<file path="src/rtl/program_loader.sv">
// Streams a length byte plus MSB-first instruction bytes into instruction memory, then releases the CPU from reset.
// One imem write cycle per assembled instruction; RUN (cpu_reset low) begins the cycle after the final write.
// byte_ready is high only in LEN/LOAD; bytes move on valid&ready, and any gap between bytes is tolerated.
module program_loader #(
   parameter int ADDR_W  = 8,
   parameter int INSTR_W = 24
) (
   input  logic               CLK,
   input  logic               reset,
   input  logic               start,
   input  logic               halt,
   input  logic [7:0]         byte_in,
   input  logic               byte_valid,
   output logic               byte_ready,
   output logic               imem_we,
   output logic [ADDR_W-1:0]  imem_addr,
   output logic [INSTR_W-1:0] imem_wdata,
   output logic               cpu_reset,
   output logic               busy,
   output logic               running
);

   localparam int NB    = INSTR_W / 8;
   localparam int CNT_W = (NB > 1) ? $clog2(NB) : 1;
   localparam logic [CNT_W-1:0] CNT_LAST = CNT_W'(NB - 1);

   typedef enum logic [2:0] {IDLE, LEN, LOAD, WRITE, RUN} state_t;

   state_t             state;
   state_t             state_nxt;
   logic [ADDR_W-1:0]  waddr;
   logic [INSTR_W-1:0] instr;
   logic [7:0]         len;
   logic [CNT_W-1:0]   bcnt;
   logic               xfer;
   logic               last_instr;

   // A byte moves only when both sides agree; the length byte caps the final write address.
   assign xfer       = byte_valid & byte_ready;
   assign last_instr = (waddr == ADDR_W'(len));
   assign imem_addr  = waddr;
   assign imem_wdata = instr;

   // Next-state decode; start/halt are only looked at in the state that owns them.
   always_comb begin
      state_nxt = state;
      case (state)
         IDLE:    if (start) state_nxt = LEN;
         LEN:     if (xfer) state_nxt = LOAD;
         LOAD:    if (xfer && bcnt == CNT_LAST) state_nxt = WRITE;
         WRITE:   state_nxt = last_instr ? RUN : LOAD;
         RUN:     if (halt) state_nxt = IDLE;
         default: state_nxt = IDLE;
      endcase
   end

   // State, datapath and registered outputs; reset overrides every request in the same cycle.
   always_ff @(posedge CLK) begin
      if (reset) begin
         state      <= IDLE;
         waddr      <= '0;
         instr      <= '0;
         len        <= '0;
         bcnt       <= '0;
         byte_ready <= 1'b0;
         imem_we    <= 1'b0;
         cpu_reset  <= 1'b1;
         busy       <= 1'b0;
         running    <= 1'b0;
      end else begin
         state      <= state_nxt;
         byte_ready <= (state_nxt == LEN) || (state_nxt == LOAD);
         imem_we    <= (state_nxt == WRITE);
         busy       <= (state_nxt == LEN) || (state_nxt == LOAD) || (state_nxt == WRITE);
         running    <= (state_nxt == RUN);
         cpu_reset  <= (state_nxt != RUN);

         if (state == IDLE && start) begin
            waddr <= '0;
            bcnt  <= '0;
         end
         if (state == LEN && xfer) begin
            len  <= byte_in;
            bcnt <= '0;
         end
         if (state == LOAD && xfer) begin
            instr <= (instr << 8) | INSTR_W'(byte_in);
            bcnt  <= (bcnt == CNT_LAST) ? '0 : bcnt + CNT_W'(1);
         end
         if (state == WRITE)
            waddr <= waddr + ADDR_W'(1);
      end
   end

endmodule

</file>
<file path="config.mk">
export PLATFORM = asap7
export DESIGN_NAME = program_loader
export DESIGN_NICKNAME = d
export VERILOG_FILES = /design/src/rtl/program_loader.sv
export SDC_FILE = /design/constraint.sdc
export NUM_CORES = 1
export LEC_CHECK = 0
export BUFFER_PORTS_ARGS = -buffer_cell BUFx4_ASAP7_75t_R
export CORE_UTILIZATION = 40
export CORNER = BC
export DETAILED_ROUTE_END_ITERATION = 12
export HOLD_SLACK_MARGIN = 12.0
export MAX_ROUTING_LAYER = M5
export PLACE_DENSITY = 0.66
export SYNTH_ARGS = -nofsm -noshare
export SYNTH_HDL_FRONTEND = slang
export SYNTH_SLANG_ARGS = --single-unit
export TNS_END_PERCENT = 100
</file>
<file path="constraint.sdc">
# times in ps, capacitances in fF
create_clock -name CLK -period 390 [get_ports CLK]
set_input_delay 97.5 -clock CLK [delete_from_list [all_inputs] [get_ports CLK]]
set_output_delay 97.5 -clock CLK [all_outputs]
set_load 1 [all_outputs]
</file>
==> flow_metrics.env, run 1 <==
export IMPL_outcome="complete, no violations"
export IMPL_synthSimpleGateAreaFrac=0.192
export IMPL_htree_levels=2
export IMPL_synth_top_area_cell="DFFHQNx1"
export IMPL_wirelength_um=527
export IMPL_synthesis_area_um2=32.4
export IMPL_grt_ovfl_total=0
export IMPL_pwr_share_seq=0.560
export IMPL_r2r_start="state[0]"
export IMPL_crit_type="flip-flop to primary output"
export IMPL_slew_headroom=0.675
export IMPL_power_share_clock=0.345
export IMPL_hold_buffers=0
export IMPL_finalPower_mw=0.354
export IMPL_synth_top_cells_by_area="DFFHQNx1 44%, OA211x2 13%, NAND2x1 7.3%"
export IMPL_grt_usage=0.0708
export IMPL_dr_pass1_iters=4
export IMPL_rows=33
export IMPL_clkSinkCount=49
export IMPL_worst_pin_slew_ps=104
export IMPL_grt_pass1_wl_um=870
export IMPL_r2r_end="byte_ready"
export IMPL_dieWidth_um=11.0
export IMPL_worstPathMaxFanout=8
export IMPL_powerDensity_nw_per_um2=9160
export IMPL_synth_top_area_frac=0.442
export IMPL_drive_gt1_frac=0.412
export IMPL_grt_max_degree=43
export IMPL_num_antenna_cells=0
export IMPL_synth_seq_area_share=0.442
export IMPL_clk_pin_slew_ps=36
export IMPL_die_h_um=11.0
export IMPL_cts_resized=0
export IMPL_startpoint_type="flip-flop"
export IMPL_p_sw_frac=0.240
export IMPL_clock_skew_ps=4.12
export IMPL_dieArea_um2=121
export IMPL_grt_pass1_vias=1957
export IMPL_yosysWarnings=1
export IMPL_ir_drop_mv=2.91
export IMPL_io_buffers=49
export IMPL_synth_comb_area_leader="compound AO/OA/AOI/OAI gates"
export IMPL_place_gp_congestion=0.536
export IMPL_fin_crit_sh=0.606
export IMPL_drc=0
export IMPL_cts_setup_buffers=0
export IMPL_drt_antenna_violating_nets=0
export IMPL_rrSetupSlack_ps=172
export IMPL_drtIter0Drc=69
export IMPL_min_from="imem_wdata[7]"
export IMPL_max_cap_violations=0
export IMPL_nFillCells=411
export IMPL_tritoncts="built"
export IMPL_p_sw_mw=0.0848
export IMPL_post_route_min_period_ps=236
export IMPL_insertion_delay_ps=42
export IMPL_finalHoldViolCount=0
export IMPL_synth_fa_ha_area_frac=0
export IMPL_nets=301
export IMPL_rsz0062_at_grt="no"
export IMPL_cp_required_ps=293
export IMPL_hp_class="flip-flop to flip-flop"
export IMPL_final_cell_mix="49 x DFFHQNx1, 49 x BUFx4, 44 x INVx1"
export IMPL_io_pins=50
export IMPL_arrival_ps=139
export IMPL_core_region_area_um2=79.9
export IMPL_wl_per_cell_um=1.48
export IMPL_syn_inst=249
export IMPL_area_delta_synth_final_pct=19.3
export IMPL_synth_xor_xnor_area_share=0.0410
export IMPL_end_kind="primary output"
export IMPL_p_leak_nw=25.8
export IMPL_fmax_ghz=4.23
export IMPL_comb_power_share=0.095
export IMPL_synth_compound_area_share=0.207
export IMPL_clockBufferDepth=2
export IMPL_root_buffer="BUFx2"
export IMPL_viasPerCell=5.88
export IMPL_synth_nets=262
export IMPL_vias=2088
export IMPL_dpl_hpwl_um=384
export IMPL_finalMaxSlewViolations=0
export IMPL_setup_viol=0
export IMPL_synth_seq_cells=49
export IMPL_start_util=0.405
export IMPL_yosysUniqueCellTypes=27
export IMPL_cts_made_buffers=5
export IMPL_worstHoldEndpoint="imem_wdata[15]"
export IMPL_reg2regPathDepth=6
export IMPL_min_path_cells=2
export IMPL_fin_tns_setup_ps=0
export IMPL_internal_power_mw=0.269
export IMPL_avgSynthCellArea_um2=0.130
sequential cells by signal, summed over array words and instances (netlist names):
register    cells
busy            1
imem_addr       8
cpu_reset       1
imem_wdata     24
bcnt            2
imem_we         1
state           2
running         1
byte_ready      1
len             8
layer usage:
metal  routed length [µm]  share of wire  GRT usage  vias to the layer above
M1                      -              -          -                      887
M2                    240           0.46      0.128                     1076
M3                    236           0.45      0.101                       97
M4                     32          0.061     0.0178                       28
M5                     18          0.034     0.0192                        0
M6                      0              0          -                        0
M7                      0              0          -                        -
synth_stat cells:
cell      number
XOR2x2         5
NAND2x1       27
AO221x1        1
BUFx4          1
AO21x1         9
OA21x2         4
BUFx2         11
INVx2          1
DFFHQNx1      49
OAI21x1        4
OR5x1          2
NOR2x1         5
AND4x1         2
AND3x1         4
OR4x1          7
AOI21x1        6
INVx1         44
OR3x1          5
XOR2x1         3
AND2x2         3
BUFx6f         5
BUFx3          1
NAND3x1        1
OR2x2         12
AO32x1         1
OA211x2       35
BUFx4f         1
cell type report:
type | instances | area (µm²) | area share
Sequential cell | 49 | 14.3 | 0.370
Multi-Input combinational cell | 136 | 14.2 | 0.369
Timing Repair Buffer | 51 | 5.18 | 0.134
Inverter | 45 | 1.98 | 0.0514
Tap cell | 66 | 1.92 | 0.0499
Clock buffer | 6 | 0.802 | 0.0208
Clock inverter | 2 | 0.175 | 0.00453
worst max-delay path by stage:
stage | start | end | slack, ps | cells past startpoint
after floorplan | byte_valid | imem_wdata[13] | 158 | 6
after global routing | imem_addr[1] | imem_addr[1] | 147 | 2
after global placement | byte_valid | byte_ready | 109 | 7
final | imem_addr[0] | imem_addr[0] | 154 | 2
after detailed placement | byte_valid | byte_ready | 108 | 7
after CTS | imem_addr[1] | imem_addr[1] | 153 | 2
logic make-up after synthesis:
family | Yosys count
flops | 49
buf+inv | 64
xor+xnor | 8
simple gates | 68
compound gates | 60
power by group through the flow:
| stage | logic, mW | registers [mW] | clock network (mW) |
|---|---|---|---|
| floorplan | 0.0251 | 0.205 | 0 |
| global placement | 0.0335 | 0.205 | 0 |
| detailed placement | 0.0336 | 0.205 | 0 |
| CTS | 0.0338 | 0.198 | 0.123 |
| global route | 0.0352 | 0.198 | 0.129 |
| finish | 0.0335 | 0.198 | 0.122 |
critical path, stage by stage, from the launching register on:
cell	delay, ps
DFFHQNx1	60
INVx1	16
BUFx4	21
metrics by stage:
| step | cells | cell area, µm² | worst slack [ps] | utilization | hold slack (ps) |
|---|---|---|---|---|---|
| 3_3_place_gp | 347 | 37.6 | 109 | 0.471 | 53.3 |
| 5_1_grt | 355 | 38.6 | 147 | 0.483 | 52.6 |
| 3_5_place_dp | 347 | 37.6 | 108 | 0.471 | 53.2 |
| 4_1_cts | 355 | 38.6 | 153 | 0.483 | 51.5 |
| 2_1_floorplan | 249 | 32.4 | 158 | - | 50.7 |
| 6_report | 355 | 38.6 | 154 | 0.483 | 50.5 |
No activity file was read; power rests on OpenSTA's default activity.
==> run 2: changes to the inputs <==
==> constraint.sdc (replaced) <==
# times in ps, capacitances in fF
create_clock -name CLK -period 230 [get_ports CLK]
set_input_delay 57.5 -clock CLK [delete_from_list [all_inputs] [get_ports CLK]]
set_output_delay 57.5 -clock CLK [all_outputs]
set_load 1 [all_outputs]
==> flow_metrics.env, run 2 (synthesis gave the netlist of run 1 again) <==
export IMPL_drtIter0Drc=94
export IMPL_drt_antenna_violating_nets=0
export IMPL_grt_ovfl_total=0
export IMPL_cp_required_ps=272
export IMPL_grt_max_degree=42
export IMPL_vias=2080
export IMPL_arrival_ps=244
export IMPL_largest_reg_flops=24
export IMPL_grt_pass1_wl_um=859
export IMPL_dpl_hpwl_um=381
export IMPL_tritoncts="built"
export IMPL_ir_drop_mv=7.26
export IMPL_setup_viol=0
export IMPL_io_pins=50
export IMPL_nFillCells=446
export IMPL_drive_gt1_frac=0.416
export IMPL_worst_pin_slew_ps=64.8
export IMPL_htree_levels=2
export IMPL_io_buffers=49
export IMPL_startpoint_type="flip-flop"
export IMPL_post_route_util=0.499
export IMPL_finalMaxSlewViolations=0
export IMPL_min_path_cells=2
export IMPL_place_area_um2=38.1
export IMPL_start_util=0.405
export IMPL_dieWidth_um=11.0
export IMPL_dieArea_um2=121
export IMPL_critical_path_cell_chain="INVx2, OR5x1, BUFx24, OR2x2, OA211x2"
export IMPL_num_antenna_cells=0
export IMPL_finalPower_mw=0.711
export IMPL_clk_pin_slew_ps=35
export IMPL_fin_tns_setup_ps=0
export IMPL_worst_slack_ps=27.7
export IMPL_worstPathMaxFanout=41
export IMPL_cts_setup_buffers=0
export IMPL_fin_area_um2=39.8
export IMPL_p_leak_nw=27.9
export IMPL_reg2regPathDepth=5
export IMPL_max_cap_violations=0
export IMPL_rows=33
export IMPL_cp_top_family="simple AND/OR/NAND/NOR gates"
export IMPL_wirelength_um=523
export IMPL_drc=0
export IMPL_clockBufferDepth=2
export IMPL_cp_num_buf_inv=2
export IMPL_post_route_min_period_ps=202
export IMPL_viasPerCell=5.83
export IMPL_powerDensity_nw_per_um2=17800
export IMPL_finalHoldViolCount=0
export IMPL_fmax_ghz=4.94
export IMPL_crit_type="flip-flop to flip-flop"
export IMPL_hold_buffers=0
export IMPL_final_cells=357
export IMPL_critical_path_slowest_cell="DFFHQNx1"
export IMPL_dr_pass1_iters=4
export IMPL_nets=303
export IMPL_hold_ws_ps=30.0
export IMPL_cts_made_buffers=5
export IMPL_outcome="complete, no violations"
export IMPL_slew_headroom=0.797
export IMPL_fin_crit_sh=0.880
export IMPL_place_gp_congestion=0.535
export IMPL_grt_pass1_vias=1967
export IMPL_cts_resized=0
export IMPL_core_region_area_um2=79.9
export IMPL_area_delta_synth_final_pct=23.1
export IMPL_dp_cells=349
export IMPL_place_ws_ps=19.0
export IMPL_slowest_delay_ps=60
export IMPL_final_cell_mix="49 x DFFHQNx1, 49 x BUFx4, 44 x INVx1"
export IMPL_insertion_delay_ps=44
export IMPL_wl_per_cell_um=1.46
export IMPL_die_h_um=11.0
export IMPL_clkSinkCount=49
export IMPL_hp_class="input port to flip-flop"
export IMPL_end_kind="flip-flop"
export IMPL_clock_skew_ps=4.78
export IMPL_rsz0062_at_grt="no"
export IMPL_grt_usage=0.0696
export IMPL_root_buffer="BUFx2"
export IMPL_cp_num_cells=5
==> run 2: cell count changes in the layout (fill, tap and decap cells not counted), sizes merged <==
cell / delta
INV: -2
BUF: +4
==> run 2: path summary, 6_finish.rpt <==
| check | endpoint | startpoint | slack (ps) |
|---|---|---|---|
| worst min register to register | imem_wdata[11] | imem_wdata[3] | 49 |
| worst min-delay path | imem_addr[5] | reset | 30 |
| worst max register to register | imem_wdata[7] | running | 28 |
| worst max-delay path | imem_wdata[7] | running | 28 |
==> run 2: worst reg2reg max path: stages, from the launching register on <==
cell and delay [ps]:
DFFHQNx1 60, INVx2 12, OR5x1 41, BUFx24 26
OR2x2 38, OA211x2 25
==> run 2: report_power, final <==
part           switching [mW]  leakage, nW  internal (mW)
Sequential            0.00594         8.02          0.330
Clock                   0.114         1.59          0.204
Combinational          0.0254         18.3         0.0317
==> run 2: cell type report <==
class,count,area (µm²),area share
clock buffers,8,1.68,0.0421
inverters,45,1.98,0.0498
multi-input cells,136,14.2,0.358
flip-flops and latches,49,14.3,0.359
well taps,66,1.92,0.0483
repair buffers,53,5.70,0.143
==> run 2: layer usage <==
metal / up-vias / share of wire / track usage / wire [µm]
M7: - / 0 / - / 0
M3: 75 / 0.44 / 0.0967 / 228
M1: 892 / - / - / -
M2: 1089 / 0.48 / 0.132 / 249
M6: 0 / 0 / - / 0
M4: 24 / 0.048 / 0.0162 / 25
M5: 0 / 0.038 / 0.0172 / 20
==> run 3: changes to the inputs <==
--- a/config.mk
+++ b/config.mk
@@ -11,7 +11,7 @@
 export DETAILED_ROUTE_END_ITERATION = 12
 export HOLD_SLACK_MARGIN = 12.0
 export MAX_ROUTING_LAYER = M5
-export PLACE_DENSITY = 0.66
+export SETUP_SLACK_MARGIN = 50.0
 export SYNTH_ARGS = -nofsm -noshare
 export SYNTH_HDL_FRONTEND = slang
 export SYNTH_SLANG_ARGS = --single-unit
==> flow_metrics.env, run 3 (synthesis gave the netlist of run 1 again) <==
export IMPL_outcome="complete, no violations"
export IMPL_dpl_hpwl_um=408
export IMPL_arrival_ps=228
export IMPL_hold_ws_ps=29.5
export IMPL_rrSetupSlack_ps=44
export IMPL_viasPerCell=5.86
export IMPL_clockBufferDepth=2
export IMPL_tritoncts="built"
export IMPL_start_util=0.405
export IMPL_cp_required_ps=273
export IMPL_grt_ovfl_total=0
export IMPL_startpoint_type="flip-flop"
export IMPL_io_pins=50
export IMPL_wl_m4_um=38
export IMPL_clk_pin_slew_ps=36
export IMPL_place_gp_congestion=0.532
export IMPL_vias=2243
export IMPL_area_delta_synth_final_pct=33.7
export IMPL_cts_made_buffers=5
export IMPL_rsz0062_at_grt="yes"
export IMPL_place_ws_ps=20.5
export IMPL_dr_pass1_iters=3
export IMPL_final_cell_mix="43 x DFFHQNx1, 38 x INVx1, 36 x BUFx4"
export IMPL_fin_tns_setup_ps=0
export IMPL_num_antenna_cells=0
export IMPL_m2_length_um=261
export IMPL_worst_slack_ps=44.4
export IMPL_worst_pin_slew_ps=66.4
export IMPL_nets=329
export IMPL_drc=0
export IMPL_grt_pass1_wl_um=938
export IMPL_grt_max_degree=42
export IMPL_fin_crit_sh=0.807
export IMPL_worstPathMaxFanout=5
export IMPL_wirelength_um=604
export IMPL_post_route_min_period_ps=186
export IMPL_max_cap_violations=0
export IMPL_clock_skew_ps=4.60
export IMPL_powerDensity_nw_per_um2=16600
export IMPL_hp_class="input port to flip-flop"
export IMPL_ir_drop_mv=5.73
export IMPL_die_h_um=11.0
export IMPL_finalMaxSlewViolations=0
export IMPL_drt_antenna_violating_nets=0
export IMPL_largest_reg_flops=24
export IMPL_fmax_ghz=5.39
export IMPL_setup_viol=0
export IMPL_io_buffers=49
export IMPL_htree_levels=2
export IMPL_finalHoldViolCount=0
export IMPL_slew_headroom=0.792
export IMPL_drive_gt1_frac=0.514
export IMPL_grt_pass1_vias=2052
export IMPL_place_area_um2=38.2
export IMPL_final_common_cell="DFFHQNx1"
export IMPL_rows=33
export IMPL_grt_usage=0.0772
export IMPL_drtIter0Drc=46
export IMPL_insertion_delay_ps=43
export IMPL_p_leak_nw=34.3
export IMPL_dieArea_um2=121
export IMPL_fin_area_um2=43.2
export IMPL_dieWidth_um=11.0
export IMPL_wl_m3_um=280
export IMPL_end_kind="flip-flop"
export IMPL_clkSinkCount=49
export IMPL_crit_type="flip-flop to flip-flop"
export IMPL_wl_per_cell_um=1.58
export IMPL_core_region_area_um2=79.9
export IMPL_hold_buffers=0
export IMPL_finalPower_mw=0.720
export IMPL_root_buffer="BUFx2"
[run 3: metal layers]
layer / GRT usage / share of wire / vias to the layer above
M1: - / - / 943
M2: 0.139 / 0.43 / 1161
M3: 0.108 / 0.46 / 109
M4: 0.0192 / 0.063 / 30
M5: 0.0251 / 0.040 / 0
M6: - / 0 / 0
M7: - / 0 / -
[run 3: critical path: stages, from the launching register on]
cell	delay, ps
DFFHQNx1	54
XOR2x2	24
OR4x1	25
OR5x1	31
AO32x1	26
OA211x2	24
[run 3: power by group]
part	switching, mW	internal [mW]	leakage, nW
Sequential	0.00526	0.330	8.29
Clock	0.115	0.204	1.59
Combinational	0.0287	0.0364	24.4
[run 3: worst paths after layout]
path / from / endpoint / cells after the start
hold / removal: reset / imem_addr[7] / 2
setup reg to reg: imem_addr[2] / byte_ready / 5
setup / recovery: imem_addr[2] / byte_ready / 5
hold reg to reg: imem_wdata[7] / imem_wdata[15] / 2
[run 3: through the flow]
step            util  std cells
2_1_floorplan      -        249
3_3_place_gp   0.479        350
3_5_place_dp   0.479        350
4_1_cts        0.514        369
5_1_grt        0.541        383
6_report       0.541        383
[run 3: final cells by class]
| type | instances | area (µm²) |
|---|---|---|
| repair buffers | 79 | 8.78 |
| inverters | 45 | 2.07 |
| fillers | 431 | 36.6 |
| multi-input cells | 136 | 14.4 |
| clock buffers | 8 | 1.68 |
| flip-flops and latches | 49 | 14.4 |
| well taps | 66 | 1.92 |
[run 3: repair_timing]
item / in CTS / in global routing
setup endpoints to repair: 44 / 27
cloned: 0 / 2
pin swaps: 3 / 1
gates resized for setup: 11 / 19
setup buffers: 11 / 12
